$ cat src/rtl/hazard_fwd_unit.sv
// Hazard and forwarding controller between ID and EXE: tracks in-flight writers
// in a shifting scoreboard, bypasses operands, raises load-use stalls and flushes.
module hazard_fwd_unit #(
  parameter int XLEN        = 32,
  parameter int RA_W        = 5,
  parameter int FWD_DEPTH   = 3,
  parameter int LOAD_LAT    = 1,
  parameter int REDIR_STAGE = 1,
  parameter int CNT_W       = 16
) (
  input  logic                      clock,
  input  logic                      reset,
  input  logic                      id_valid,
  input  logic [RA_W-1:0]           id_rs1,
  input  logic [RA_W-1:0]           id_rs2,
  input  logic                      id_use_rs1,
  input  logic                      id_use_rs2,
  input  logic [RA_W-1:0]           id_rd,
  input  logic                      id_we,
  input  logic                      id_load,
  input  logic [XLEN-1:0]           rf_data1,
  input  logic [XLEN-1:0]           rf_data2,
  input  logic [FWD_DEPTH*XLEN-1:0] stage_data,
  input  logic                      redirect,
  output logic [XLEN-1:0]           fwd_data1,
  output logic [XLEN-1:0]           fwd_data2,
  output logic [2:0]                fwd_sel1,
  output logic [2:0]                fwd_sel2,
  output logic                      stall,
  output logic                      flush_id,
  output logic [CNT_W-1:0]          stall_count
);

  // Scoreboard entry i describes the instruction whose result is on stage_data slot i.
  logic [FWD_DEPTH-1:0] sb_v;
  logic [FWD_DEPTH-1:0] sb_we;
  logic [FWD_DEPTH-1:0] sb_ld;
  logic [RA_W-1:0]      sb_rd [FWD_DEPTH];

  logic ld_haz1;
  logic ld_haz2;
  logic id_accept;

  // Scanning oldest to youngest lets the youngest matching entry win.
  always_comb begin
    fwd_sel1  = '0;
    fwd_data1 = rf_data1;
    ld_haz1   = 1'b0;
    for (int i = FWD_DEPTH - 1; i >= 0; i--) begin
      if (sb_v[i] && sb_we[i] && (sb_rd[i] == id_rs1) && (id_rs1 != '0) && id_use_rs1) begin
        fwd_sel1  = 3'(i + 1);
        fwd_data1 = stage_data[i*XLEN +: XLEN];
        ld_haz1   = sb_ld[i] && (i < LOAD_LAT);
      end
    end
  end

  always_comb begin
    fwd_sel2  = '0;
    fwd_data2 = rf_data2;
    ld_haz2   = 1'b0;
    for (int i = FWD_DEPTH - 1; i >= 0; i--) begin
      if (sb_v[i] && sb_we[i] && (sb_rd[i] == id_rs2) && (id_rs2 != '0) && id_use_rs2) begin
        fwd_sel2  = 3'(i + 1);
        fwd_data2 = stage_data[i*XLEN +: XLEN];
        ld_haz2   = sb_ld[i] && (i < LOAD_LAT);
      end
    end
  end

  // Handshake: id_valid qualifies the ID instruction and !stall acts as its ready;
  // it enters the scoreboard only on id_valid && !stall && !redirect, else a bubble.
  assign stall     = id_valid && !redirect && (ld_haz1 || ld_haz2);
  assign flush_id  = redirect;
  assign id_accept = id_valid && !stall && !redirect;

  always_ff @(posedge clock or negedge reset) begin
    if (!reset) begin
      sb_v        <= '0;
      sb_we       <= '0;
      sb_ld       <= '0;
      stall_count <= '0;
      for (int i = 0; i < FWD_DEPTH; i++) sb_rd[i] <= '0;
    end else begin
      sb_v[0]  <= id_accept;
      sb_we[0] <= id_accept && id_we && (id_rd != '0);
      sb_ld[0] <= id_accept && id_load;
      sb_rd[0] <= id_accept ? id_rd : '0;
      // Wrong-path entries younger than the redirecting instruction are dropped.
      for (int i = 1; i < FWD_DEPTH; i++) begin
        if (redirect && (i <= REDIR_STAGE)) begin
          sb_v[i]  <= 1'b0;
          sb_we[i] <= 1'b0;
          sb_ld[i] <= 1'b0;
          sb_rd[i] <= '0;
        end else begin
          sb_v[i]  <= sb_v[i-1];
          sb_we[i] <= sb_we[i-1];
          sb_ld[i] <= sb_ld[i-1];
          sb_rd[i] <= sb_rd[i-1];
        end
      end
      if (stall && (stall_count != '1)) stall_count <= stall_count + CNT_W'(1);
    end
  end

endmodule

$ cat config.mk
export PLATFORM = ihp-sg13g2
export DESIGN_NAME = hazard_fwd_unit
export DESIGN_NICKNAME = d
export VERILOG_FILES = /design/src/rtl/hazard_fwd_unit.sv
export SDC_FILE = /design/constraint.sdc
export NUM_CORES = 1
export LEC_CHECK = 0
export BUFFER_PORTS_ARGS = -buffer_cell sg13g2_buf_1
export CAP_MARGIN = 0
export CORE_ASPECT_RATIO = 1.25
export CORE_MARGIN = 30
export CORE_UTILIZATION = 36
export DETAILED_ROUTE_END_ITERATION = 8
export GPL_ROUTABILITY_DRIVEN = 1
export GPL_TIMING_DRIVEN = 0
export PLACE_DENSITY = 0.68
export SLEW_MARGIN = 10
export SYNTH_ARGS = -nofsm -noshare
export SYNTH_HDL_FRONTEND = slang
export SYNTH_SLANG_ARGS = --single-unit
$ cat constraint.sdc
create_clock -name clock -period 2.1 [get_ports clock]
set_clock_uncertainty 0.2 [all_clocks]
set_input_delay 0.105 -clock clock [delete_from_list [all_inputs] [get_ports clock]]
set_output_delay 0.105 -clock clock [all_outputs]
set_load 0.01 [all_outputs]
After elaboration in Yosys (flattened, before gate mapping)
Cells that the tools add are included.
{ "totals": {"register_bits": 38, "in_bits": 183, "out_inout_bits": 88, "elab_cells": 68} }
{ "classes": {"n_addsub": 1, "n_eq_ne": 7, "mux": 18, "reduce_logical": 35} }
{ "ops": {"columns": ["op", "n"], "rows": [
  ["32-bit two-way mux", 6],
  ["5-bit == test", 6],
  ["1-bit logical AND", 29],
  ["16-bit by 1-bit adder with 16-bit output (second input constant)", 1],
  ["16-bit != test (second input constant)", 1],
  ["5-bit nonzero test", 3],
  ["5-bit two-way mux", 2],
  ["2-bit two-way mux", 4],
  ["3-bit two-way mux", 2],
  ["1-bit two-way mux", 4],
  ["1-bit zero test", 2],
  ["1-bit logical OR", 1]
]} }

Depth between registers and ports, before layout
Gate-level depths: netlist of the first run.
{ "depth": {"word_depth": 12, "depth_mapped": 9, "mapped_depth_nobuf": 5} }

Worst setup path after synthesis of the first run
No wires, ideal clock.
{ "synth_timing": {"path_kind": "reg2out", "startpoint": "register sb_rd[4] in the netlist's numbering", "endpoint": "output fwd_data1[22]", "arrival_ns": 1.162, "required_ns": 1.795, "slack_ns": 0.633, "stages_incl_launch_ff": 8, "n_path_buf": 2, "path_cell_list": "dfrbpq_1 xor2_1 nor4_2 a22oi_1 buf_8 buf_16 a221oi_1 a21o_1"} }
{ "synth_via": {"elab_chain_len": 7} }
{ "synth_rtl": {"columns": ["element", "line_no", "rtl"], "rows": [
  ["start, declared", "38", "logic [RA_W-1:0] sb_rd [FWD_DEPTH];"],
  ["start signal, assigned by index", "100", "sb_rd[i] <= sb_rd[i-1];"],
  ["5-bit == test", "50", "if (sb_v[i] && sb_we[i] && (sb_rd[i] == id_rs1) && (id_rs1 != '0) && id_use_rs1) begin"],
  ["1-bit logical AND (3 in a row)", "50", null],
  ["32-bit two-way mux (3 in a row)", "50", null],
  ["end, declared", "25", "output logic [XLEN-1:0] fwd_data1,"]
]} }
No other way between the ends.

Worst setup path in the final report of the first run
{ "layout_timing": {"startpoint": "register sb_rd[11] in the netlist's numbering", "endpoint": "output fwd_data1[10]"} }
{ "layout_via": {"elab_chain_len": 5} }
{ "layout_rtl": {"columns": ["element", "line_no"], "rows": [
  ["5-bit == test", "50"],
  ["1-bit logical AND (3 in a row)", "50"],
  ["32-bit two-way mux", "50"]
]} }
No other way between the ends.

==> results.md, run 1 <==
- Fin cells: 957
- H-tree depth: 3
- Sw power: 0.000352 W
- Leakage: 741 nW
- Avg Inst Size Synth: 13.0 sq um
- Vias per cell: 6.02
- Worst rel slew slack: 89.3%
- Post-detailed-route wirelength per cell: 33.1 um
- Tcrit/Tclk final: 96.6%
- Skew-Pair Late Insertion Delay: 0.17 ns
- Initial core utilization: 36.4%
- Seq/Total Area, Yosys: 23.2%
- Fill cell count: 1428
- Ys Warns: 1
- GPL Wtd Cong: 0.597
- Final hold viol count: 0
- Status: completed
- Worst r2r dst: stall_count[10]$_DFFE_PN0P_
- Synth Flop Type: dfrbpq_1
- Setup_tns: 0 ns
- Clock Tree Buf Depth: 2
- Final Slew Violations: 0
- Netlist Area Pre-Place: 8040 sq um
- Grt ovf: 0
- Pre-antenna DRT Iters: 4
- Hpwl dp: 27500 um
- Min Tclk post-route: 2.03 ns
- Max-fanout violation count: 0
- Hold Path Class: register to register
- Initial antenna violation count: 0
- Most frequent cells in the layout: buf_1, inv_1, a221oi_1
- Nets: 1140
- Die W: 194 um
- Via count: 5765
- Final WL: 31700 um
- Dpl cells: 930
- Largest net degree at the start of global routing: 9
- Max Clock Freq: 493 MHz
- Total die area: 44000 sq um
- RSZ-0062 raised after global routing: true
- Clk root buf: buf_8
- Hold path start: sb_we[1]$_DFF_PN0_
- Sequential share of power: 54.3%
- R2r setup slk: 0.38 ns
- Clk pin slew, worst setup/hold paths: 0.03 ns
- Worst VDD drop: 5.18 mV
- Detail Route Antenna Nets: 0
- Well Taps: 0
- Core area: 22100 sq um
- GRT Overall Usage: 9.27%
- Critical Path AT: 1.72 ns
- Chip height: 227 um
- Worst Tran Pin Value: 0.268 ns
- Hold path cells: 0
- Seq cells post-synth: 38
- Setup violators final: 0
- Number of CTS-inserted buffers: 9
- Comb power frac: 18.5%
- Clock power frac: 27.2%
- Critical Path RT: 1.79 ns
- TritonCTS clock tree: done
- PwrDens: 168 nW/um^2
- Clk sinks: 38
- Maximum fanout along the worst path: 8
- DRC Markers: 0
- Startpoint class of the critical path: register
- Pint: 0.00147 W
- Max cap viols: 0
- First-pass GRT wire length: 44300 um
- Worst Reg-to-Reg Cells: 9
- Worst Setup End Kind: primary output
- WS Path Type: register to primary output
- Rows: 44
- RR Startpoint: sb_rd[11]$_DFF_PN0_
- Antenna cells: 0
- Layout cell share with drive strength beyond 1: 7.94%
- Iter 0 DRT Violations: 439
- Cells after Synth: 617
- Sw frac: 19.3%
- Ports: 271
- Yosys cell types: 31
- Most common cell after layout, fill and taps aside: buf_1
- Hold path endpoint: sb_we[2]$_DFF_PN0_
- Vias in the first global route: 5666
- Area delta synth->final: 35.3%
- Port buffer count: 265
-- metal layers --
metal	routed length [um]	part of all wire [%]	track usage (%)	vias up
Metal1	-	-	-	2849
Metal2	16500	52	23.8	2677
Metal3	13500	42	13.7	239
Metal4	1780	5.6	0.663	0
Metal5	0	0	0	-
-- synthesized netlist by cell type (all sizes together) (6+ instances only) --
master    n  share of area (%)
a221oi   70                 13
nand3    12                1.4
or3       6               0.95
o21ai     8               0.90
nor4     20                3.5
inv     103                7.0
nand3b   56                8.8
nor2     12                1.1
dfrbpq   38                 23
and2     63                7.1
xor2     33                6.0
a21o     60                9.5
nand2    24                2.2
or2       7               0.79
nor3      9                1.0
nor2b     8               0.90
buf      57                8.7
-- registers in the layout, indices dropped and copies added (netlist names) --
name         count
sb_ld            1
sb_we            3
stall_count     16
sb_v             3
sb_rd           15
-- stage by stage --
step | setup slack, ns | cell area, sq um | util (%) | power [W] | hold slack, ns
finish | 0.0706 | 10900 | 49.2 | 0.00183 | 0.0283
global route | -0.0365 | 10900 | 49.2 | 0.00189 | 0.0405
CTS | 0.00514 | 10700 | 48.5 | 0.00183 | 0.0258
detailed placement | -0.198 | 10300 | 46.6 | 0.00132 | 0.0195
global placement | 0.308 | 9970 | 45.1 | 0.00131 | 0.0213
floorplan | 0.633 | 8050 | - | 0.00115 | -0.0111
-- cell families (layout without fill, tap and decap cells) --
kind of cell / after synthesis / count (layout) / synth area share, %
AOI/OAI and AO/OA: 148 / 148 / 24.3
xor gates and xnor gates: 37 / 37 / 6.68
buffers and inverters: 160 / 499 / 15.6
DFF: 38 / 38 / 23.2
muxes: 2 / 2 / 0.451
other: 1 / 2 / 0.0903
and+or+nand+nor: 231 / 231 / 29.7
-- worst max-delay path by stage --
stage / startpoint / endpoint / slack (ns) / cells past startpoint
final: sb_rd[11]$_DFF_PN0_ / fwd_data1[10] / 0.07 / 11
after global routing: sb_rd[11]$_DFF_PN0_ / fwd_data1[10] / -0.04 / 11
after CTS: sb_rd[14]$_DFF_PN0_ / fwd_data1[22] / 0.005 / 11
after detailed placement: id_rs1[0] / fwd_data1[29] / -0.20 / 12
after global placement: id_rs1[4] / fwd_data1[29] / 0.31 / 9
after floorplan: sb_rd[4]$_DFF_PN0_ / fwd_data1[22] / 0.63 / 7
-- what timing repair did --
action / 4_1_cts / 5_1_grt
pin swaps: 2 / 8
gates resized for setup: 17 / 28
setup endpoints to repair: 45 / 55
endpoints found under the hold margin: 14 / 0
setup buffers: 3 / 5
hold buffers: 8 / 0
-- power groups by stage --
| stage | Combinational (W) | Sequential (W) | Clock (W) |
|---|---|---|---|
| after floorplan | 0.000156 | 0.000998 | 0 |
| after global placement | 0.000313 | 0.00100 | 0 |
| after detailed placement | 0.000322 | 0.000999 | 0 |
| after CTS | 0.000334 | 0.000991 | 0.000506 |
| after global routing | 0.000371 | 0.000992 | 0.000532 |
| final | 0.000338 | 0.000991 | 0.000497 |
-- worst max-delay path, stage by stage, from the launching register on --
cell and delay (ns):
dfrbpq_1 0.20, xor2_1 0.12, nor4_2 0.18, and4_1 0.20
buf_4 0.10, buf_8 0.07, buf_2 0.13, buf_2 0.13
buf_4 0.13, a221oi_1 0.06, a21o_1 0.14, buf_1 0.10
-- area by class of cell --
type	instances	area (sq um)	share of cell area, %
Inverter	103	561	5.15
Clock buffer	9	212	1.95
Tie cell	2	14.5	0.133
Buffer	57	706	6.49
Timing Repair Buffer	328	2580	23.7
Clock inverter	2	10.9	0.100
Multi-Input combinational cell	418	4940	45.4
Sequential cell	38	1860	17.1
Note: power is estimated with default switching activity, not from simulation.
==> run 2: changes to the inputs <==
- SETUP_SLACK_MARGIN: unset -> 0.2
==> run 2 against run 1 <==
Fmax rose by 8.0%. Sequential power barely moved. Non-clock buffer count rose by 17. Critical path depth fell by 1. Design area rose by 9.0%. Flip-flop and latch count did not move. Core utilization rose by 4.4 points. Via count rose by 1.2%. Register-to-register slack improved by 0.03 ns. Cell count rose by 1.8%. Routed wire length rose by 0.92%. Hold slack got worse by 0.00060 ns.
==> results.md, run 2 (same netlist as run 1, synthesis figures left out) <==
- Status: completed
- Leakage: 706 nW (-4.7%)
- Max-fanout violation count: 0 (unchanged)
- First-pass GRT wire length: 44800 um (+1.1%)
- Worst Setup End Kind: primary output
- Fin cells: 974 (+1.8%)
- Well Taps: 0 (unchanged)
- Setup violators final: 0 (unchanged)
- Most frequent cells in the layout: buf_1, inv_1, a221oi_1
- Clock Tree Buf Depth: 2 (unchanged)
- Vias in the first global route: 5712 (+0.81%)
- Setup slack after layout: 0.220 ns (+0.150 ns)
- Worst r2r dst: stall_count[10]$_DFFE_PN0P_
- Pint: 0.00149 W (+0.75%)
- Post-detailed-route wirelength per cell: 32.9 um (-0.84%)
- Worst Reg-to-Reg Cells: 9 (unchanged)
- Die W: 194 um (unchanged)
- Hpwl dp: 27500 um (unchanged)
- TritonCTS clock tree: done
- Hold path start: sb_rd[7]$_DFF_PN0_
- Total power: 0.00184 W (+0.68%)
- Largest register by flop count: stall_count
- R2r setup slk: 0.41 ns (+0.03 ns)
- Dpl ws: -0.198 ns (unchanged)
- RSZ-0062 raised after global routing: true
- Pre-antenna DRT Iters: 5 (+1)
- Cell Area, Placed: 10300 sq um (unchanged)
- Multi-input logic area: 4940 sq um (+0.18%)
- Detail Route Antenna Nets: 0 (unchanged)
- Via count: 5832 (+1.2%)
- Clk sinks: 38 (unchanged)
- Crit-path cells: xor2_1 -> nor4_2 -> and4_1 -> buf_8 -> buf_2 -> buf_2 -> buf_8 -> a221oi_1 -> a21o_1 -> buf_1
- Initial core utilization: 36.4% (unchanged)
- Tcrit/Tclk final: 89.5% (-7.1 points)
- Worst VDD drop: 5.21 mV (+0.46%)
- Largest net degree at the start of global routing: 9 (unchanged)
- Critical path endpoint: fwd_data1[30]
- Sequential share of power: 54.0% (-0.3 points)
- Finished Cell Area: 11900 sq um (+9.0%)
- Hold Path Class: register to register
- Maximum fanout along the worst path: 8 (unchanged)
- Max Clock Freq: 532 MHz (+8.0%)
- Most common cell after layout, fill and taps aside: buf_1
- GPL Wtd Cong: 0.597 (unchanged)
- H-tree depth: 3 (unchanged)
- Final Slew Violations: 0 (unchanged)
- Max incr delay on CP: 0.22 ns (+0.02 ns)
- Vias per cell: 5.99 (-0.60%)
- DRC Markers: 0 (unchanged)
- Final WL: 32000 um (+0.92%)
- Final hold viol count: 0 (unchanged)
- Storage element area: 1880 sq um (+0.78%)
- Worst Tran Pin Value: 0.262 ns (-0.00621 ns)
- Clk root buf: buf_8
- Ports: 271 (unchanged)
- Dpl cells: 930 (unchanged)
- Startpoint class of the critical path: register
- Max FFs per register: 16 (unchanged)
- Top flop regs: stall_count x16, sb_rd x15
- Clock power frac: 27.1% (about the same)
- Clk pin slew, worst setup/hold paths: 0.03 ns (about the same)
- Area delta synth->final: 47.5%
- Critical Path RT: 1.79 ns (about the same)
- RR Startpoint: sb_rd[11]$_DFF_PN0_
- Nets: 1157 (+1.5%)
- Sw frac: 19.2% (-0.054 points)
- Iter 0 DRT Violations: 388 (-12%)
- Critical Path AT: 1.57 ns (-0.15 ns)
- Fill cell count: 1382 (-3.2%)
- Crit path launch: sb_rd[11]$_DFF_PN0_
- Min Tclk post-route: 1.88 ns (-0.150 ns)
- GRT Overall Usage: 9.36% (+0.087 points)
- Layout cell share with drive strength beyond 1: 16.3% (+8.4 points)
- Total die area: 44000 sq um (unchanged)
- Worst rel slew slack: 89.5% (+0.25 points)
- Number of CTS-inserted buffers: 9 (unchanged)
- Initial antenna violation count: 0 (unchanged)
- Comb power frac: 18.9% (+0.4 points)
- Port buffer count: 265 (unchanged)
- PwrDens: 155 nW/um^2 (-7.6%)
- Chip height: 227 um (unchanged)
- Grt ovf: 0 (unchanged)
- Rows: 44 (unchanged)
- Antenna cells: 0 (unchanged)
- Sw power: 0.000353 W (+0.40%)
- Crit-path slowest cell: and4_1
- Skew-Pair Late Insertion Delay: 0.17 ns (about the same)
- Core area: 22100 sq um (unchanged)
- Max cap viols: 0 (unchanged)
- WS Path Type: register to primary output
run 2: cell types whose count changed in the layout (fill, tap and decap cells not counted), sizes merged:
| cell | delta |
|---|---|
| buf | +17 |
run 2: cell type report:
type | count | share of cell area (%)
timing repair buffer | 345 | 27.4
sequential | 38 | 15.8
clock inverter | 2 | 0.0918
clock buffer | 9 | 1.79
buffer | 57 | 8.36
inverter | 103 | 4.73
multi-input combinational | 418 | 41.7
tie | 2 | 0.122
run 2: worst min path at each step:
stage,endpoint,cells past startpoint
floorplan,sb_ld[0]$_DFF_PN0_,2
global placement,sb_we[2]$_DFF_PN0_,0
detailed placement,sb_we[2]$_DFF_PN0_,0
CTS,sb_we[2]$_DFF_PN0_,0
global route,sb_rd[0]$_DFF_PN0_,0
finish,sb_rd[2]$_DFF_PN0_,0
run 2: per-layer routing:
layer / track usage (%) / wire, um / vias to the layer above
Metal5: 0 / 0 / -
Metal4: 0.573 / 1940 / 0
Metal3: 13.8 / 13500 / 235
Metal2: 24.1 / 16600 / 2707
Metal1: - / - / 2890
run 2: timing repair:
item / in CTS / in global routing
setup buffers: 10 / 15
setup endpoints to repair: 63 / 63
pin swaps: 15 / 51
hold buffers: 8 / 0
gates resized for setup: 98 / 104
endpoints found under the hold margin: 14 / 0
run 2: through the flow:
stage          hold WS [ns]  utilization, %  TNS [ns]
2_1_floorplan       -0.0111               -         0
3_3_place_gp         0.0213            45.1         0
3_5_place_dp         0.0195            46.6     -3.19
4_1_cts              0.0258            50.5         0
5_1_grt              0.0323            53.6         0
6_report             0.0277            53.6         0
run 2: worst max-delay path, delay by kind of cell (launching register included):
kind / cells / cell delay, ns
xor gates and xnor gates: 1 / 0.11
buffers and inverters: 5 / 0.50
and+or+nand+nor: 2 / 0.39
DFF: 1 / 0.19
AOI/OAI and AO/OA: 2 / 0.19
run 2: power by group through the flow:
stage          Combinational (W)  Clock [W]  Sequential (W)
6_report                0.000348   0.000498        0.000993
5_1_grt                 0.000381   0.000532        0.000994
4_1_cts                 0.000339   0.000506        0.000992
3_5_place_dp            0.000322          0        0.000999
3_3_place_gp            0.000313          0         0.00100
2_1_floorplan           0.000156          0        0.000998
==> run 3: changes to the inputs <==
- MAX_ROUTING_LAYER: unset -> Metal4
==> run 3 against run 2 <==
Design area increased by 1.8%. Hold slack about the same. Sequential power about the same. Non-clock buffer count increased by 3. Critical path type unchanged. Sequential share of layout area decreased by 0.28 points. Fmax decreased by 0.50%. Power increased by 0.36%. First-iteration DRC count decreased by 7.5%. Combinational power increased by 2%. Highest routed layer unchanged.
==> results.md, run 3 (same netlist as run 1, synthesis figures left out) <==
- Sw frac: 19.3% (+0.096 points)
- Status: completed
- Pre-antenna DRT Iters: 6 (+1)
- First-pass GRT wire length: 44900 um (+0.18%)
- Clock Tree Buf Depth: 2 (unchanged)
- WS Path Type: register to primary output
- H-tree depth: 3 (unchanged)
- Max cap viols: 0 (unchanged)
- Crit-path slowest cell: and4_1
- Clk pin slew, worst setup/hold paths: 0.03 ns (about the same)
- Comb power frac: 19.2% (+0.3 points)
- PwrDens: 153 nW/um^2 (-1.4%)
- RSZ-0062 raised after global routing: true
- Min Tclk post-route: 1.89 ns (+0.00942 ns)
- Initial antenna violation count: 0 (unchanged)
- Rows: 44 (unchanged)
- Critical Path RT: 1.79 ns (about the same)
- Worst rel slew slack: 89.1% (-0.46 points)
- Tcrit/Tclk final: 90.0% (+0.45 points)
- Max incr delay on CP: 0.23 ns (about the same)
- Layout Utilization: 54.6% (+0.95 points)
- Final hold viol count: 0 (unchanged)
- Storage element area: 1880 sq um (unchanged)
- Core area: 22100 sq um (unchanged)
- Hold Path Class: register to register
- RR Startpoint: sb_rd[11]$_DFF_PN0_
- Wire length on Metal2: 17000 um (+2.4%)
- Total die area: 44000 sq um (unchanged)
- Max FFs per register: 16 (unchanged)
- Hold path endpoint: sb_rd[4]$_DFF_PN0_
- Maximum fanout along the worst path: 8 (unchanged)
- Most frequent cells in the layout: buf_1, inv_1, a221oi_1
- Fin cells: 977 (+0.31%)
- Leakage: 700 nW (-0.89%)
- Die W: 194 um (unchanged)
- Final WL: 32500 um (+1.4%)
- Clk sinks: 38 (unchanged)
- Largest register by flop count: stall_count
- Sw power: 0.000356 W (+0.86%)
- Area delta synth->final: 50.1%
- Worst VDD drop: 5.22 mV (+0.17%)
- Worst r2r dst: stall_count[10]$_DFFE_PN0P_
- TritonCTS clock tree: done
- Worst Setup End Kind: primary output
- Nets: 1160 (+0.26%)
- Via count: 5829 (-0.051%)
- GPL Wtd Cong: 0.749 (+25%)
- Multi-input logic area: 4940 sq um (unchanged)
- Number of CTS-inserted buffers: 9 (unchanged)
- Max-fanout violation count: 0 (unchanged)
- Wire length on Metal3: 13700 um (+1.4%)
- Vias in the first global route: 5744 (+0.56%)
- Metal4 wire len: 1800 um (-7.2%)
- Layout cell share with drive strength beyond 1: 17.0% (+0.67 points)
- Largest net degree at the start of global routing: 9 (unchanged)
- Hpwl dp: 27500 um (unchanged)
- Sequential share of power: 53.8% (-0.2 points)
- Critical Path AT: 1.58 ns (about the same)
- Fill cell count: 1365 (-1.2%)
- Hold path start: sb_rd[9]$_DFF_PN0_
- Port buffer count: 265 (unchanged)
- Worst Tran Pin Value: 0.274 ns (+0.0115 ns)
- Iter 0 DRT Violations: 359 (-7.5%)
- Dpl cells: 930 (unchanged)
- Detail Route Antenna Nets: 0 (unchanged)
- Final Slew Violations: 0 (unchanged)
- Grt ovf: 0 (unchanged)
- Top layer in use: Metal4
- Well Taps: 0 (unchanged)
- Vias per cell: 5.97 (-0.36%)
- Crit-path cells: xor2_1 -> nor4_2 -> and4_1 -> buf_8 -> buf_2 -> buf_2 -> buf_8 -> a221oi_1 -> a21o_1 -> buf_1
- Chip height: 227 um (unchanged)
- Top flop regs: stall_count x16, sb_rd x15
- Skew-Pair Late Insertion Delay: 0.17 ns (about the same)
- Clk root buf: buf_8
- Clock power frac: 27.0% (about the same)
- DRC Markers: 0 (unchanged)
- Startpoint class of the critical path: register
- Setup violators final: 0 (unchanged)
- GRT Overall Usage: 12.9% (+3.6 points)
- Pint: 0.00149 W (+0.24%)
- R2r setup slk: 0.41 ns (about the same)
- Ports: 271 (unchanged)
- Initial core utilization: 36.4% (unchanged)
- Setup_tns: 0 ns (unchanged)
- Cell Area, Placed: 10300 sq um (unchanged)
- Most common cell after layout, fill and taps aside: buf_1
- Hold path cells: 0 (unchanged)
- Max Clock Freq: 529 MHz (-0.50%)
- Worst Reg-to-Reg Cells: 9 (unchanged)
- Antenna cells: 0 (unchanged)
- CP Buf/Inv Count: 5 (unchanged)
- Finished Cell Area: 12100 sq um (+1.8%)
- CP top delay family: buffers and inverters
- Post-detailed-route wirelength per cell: 33.2 um (+1.1%)
[run 3: cell count changes in the layout (fill, tap and decap cells not counted)]
cell / change
buf_16: +5
buf_1: -4
buf_2: +3
buf_4: -1
[run 3: through the flow]
stage | worst slack [ns] | hold WS [ns] | power [W]
6_report | 0.211 | 0.0280 | 0.00185
4_1_cts | 0.200 | 0.0258 | 0.00184
5_1_grt | 0.100 | 0.0323 | 0.00191
3_3_place_gp | 0.308 | 0.0213 | 0.00131
2_1_floorplan | 0.633 | -0.0111 | 0.00115
3_5_place_dp | -0.198 | 0.0195 | 0.00132
[run 3: final cells by class]
class | count | share of cell area (%)
multi-input cells | 418 | 41.0
repair buffers | 348 | 28.0
flip-flops and latches | 38 | 15.5
plain buffers | 57 | 8.89
inverters | 103 | 4.65
clock buffers | 9 | 1.76
tie cells | 2 | 0.120
clock inverters | 2 | 0.0902
[run 3: power by group through the flow]
stage	sequential (W)	combinational, W	clock, W
2_1_floorplan	0.000998	0.000156	0
3_3_place_gp	0.00100	0.000313	0
3_5_place_dp	0.000999	0.000322	0
4_1_cts	0.000992	0.000339	0.000506
5_1_grt	0.000994	0.000385	0.000532
6_report	0.000993	0.000354	0.000499
[run 3: worst max-delay path by stage]
stage                    end  slack (ns)                 from  cells past startpoint
5_1_grt        fwd_data1[21]        0.10   sb_rd[7]$_DFF_PN0_                     11
3_5_place_dp   fwd_data1[29]       -0.20            id_rs1[0]                     12
3_3_place_gp   fwd_data1[29]        0.31            id_rs1[4]                      9
4_1_cts        fwd_data1[26]        0.20   sb_rd[5]$_DFF_PN0_                     11
2_1_floorplan  fwd_data1[22]        0.63   sb_rd[4]$_DFF_PN0_                      7
6_report       fwd_data1[30]        0.21  sb_rd[11]$_DFF_PN0_                     10
[run 3: metal layers]
metal | GRT usage, % | vias up
Metal2 | 24.2 | 2734
Metal5 | - | -
Metal3 | 13.8 | 198
Metal1 | - | 2897
Metal4 | 0.573 | 0
[run 3: timing repair]
| item | in CTS | in global routing |
|---|---|---|
| pin swaps | 15 | 59 |
| endpoints found under the setup margin | 63 | 63 |
| gates resized for setup | 98 | 123 |
| hold buffers | 8 | 0 |
| hold endpoints to repair | 14 | 0 |
| setup buffers | 10 | 18 |
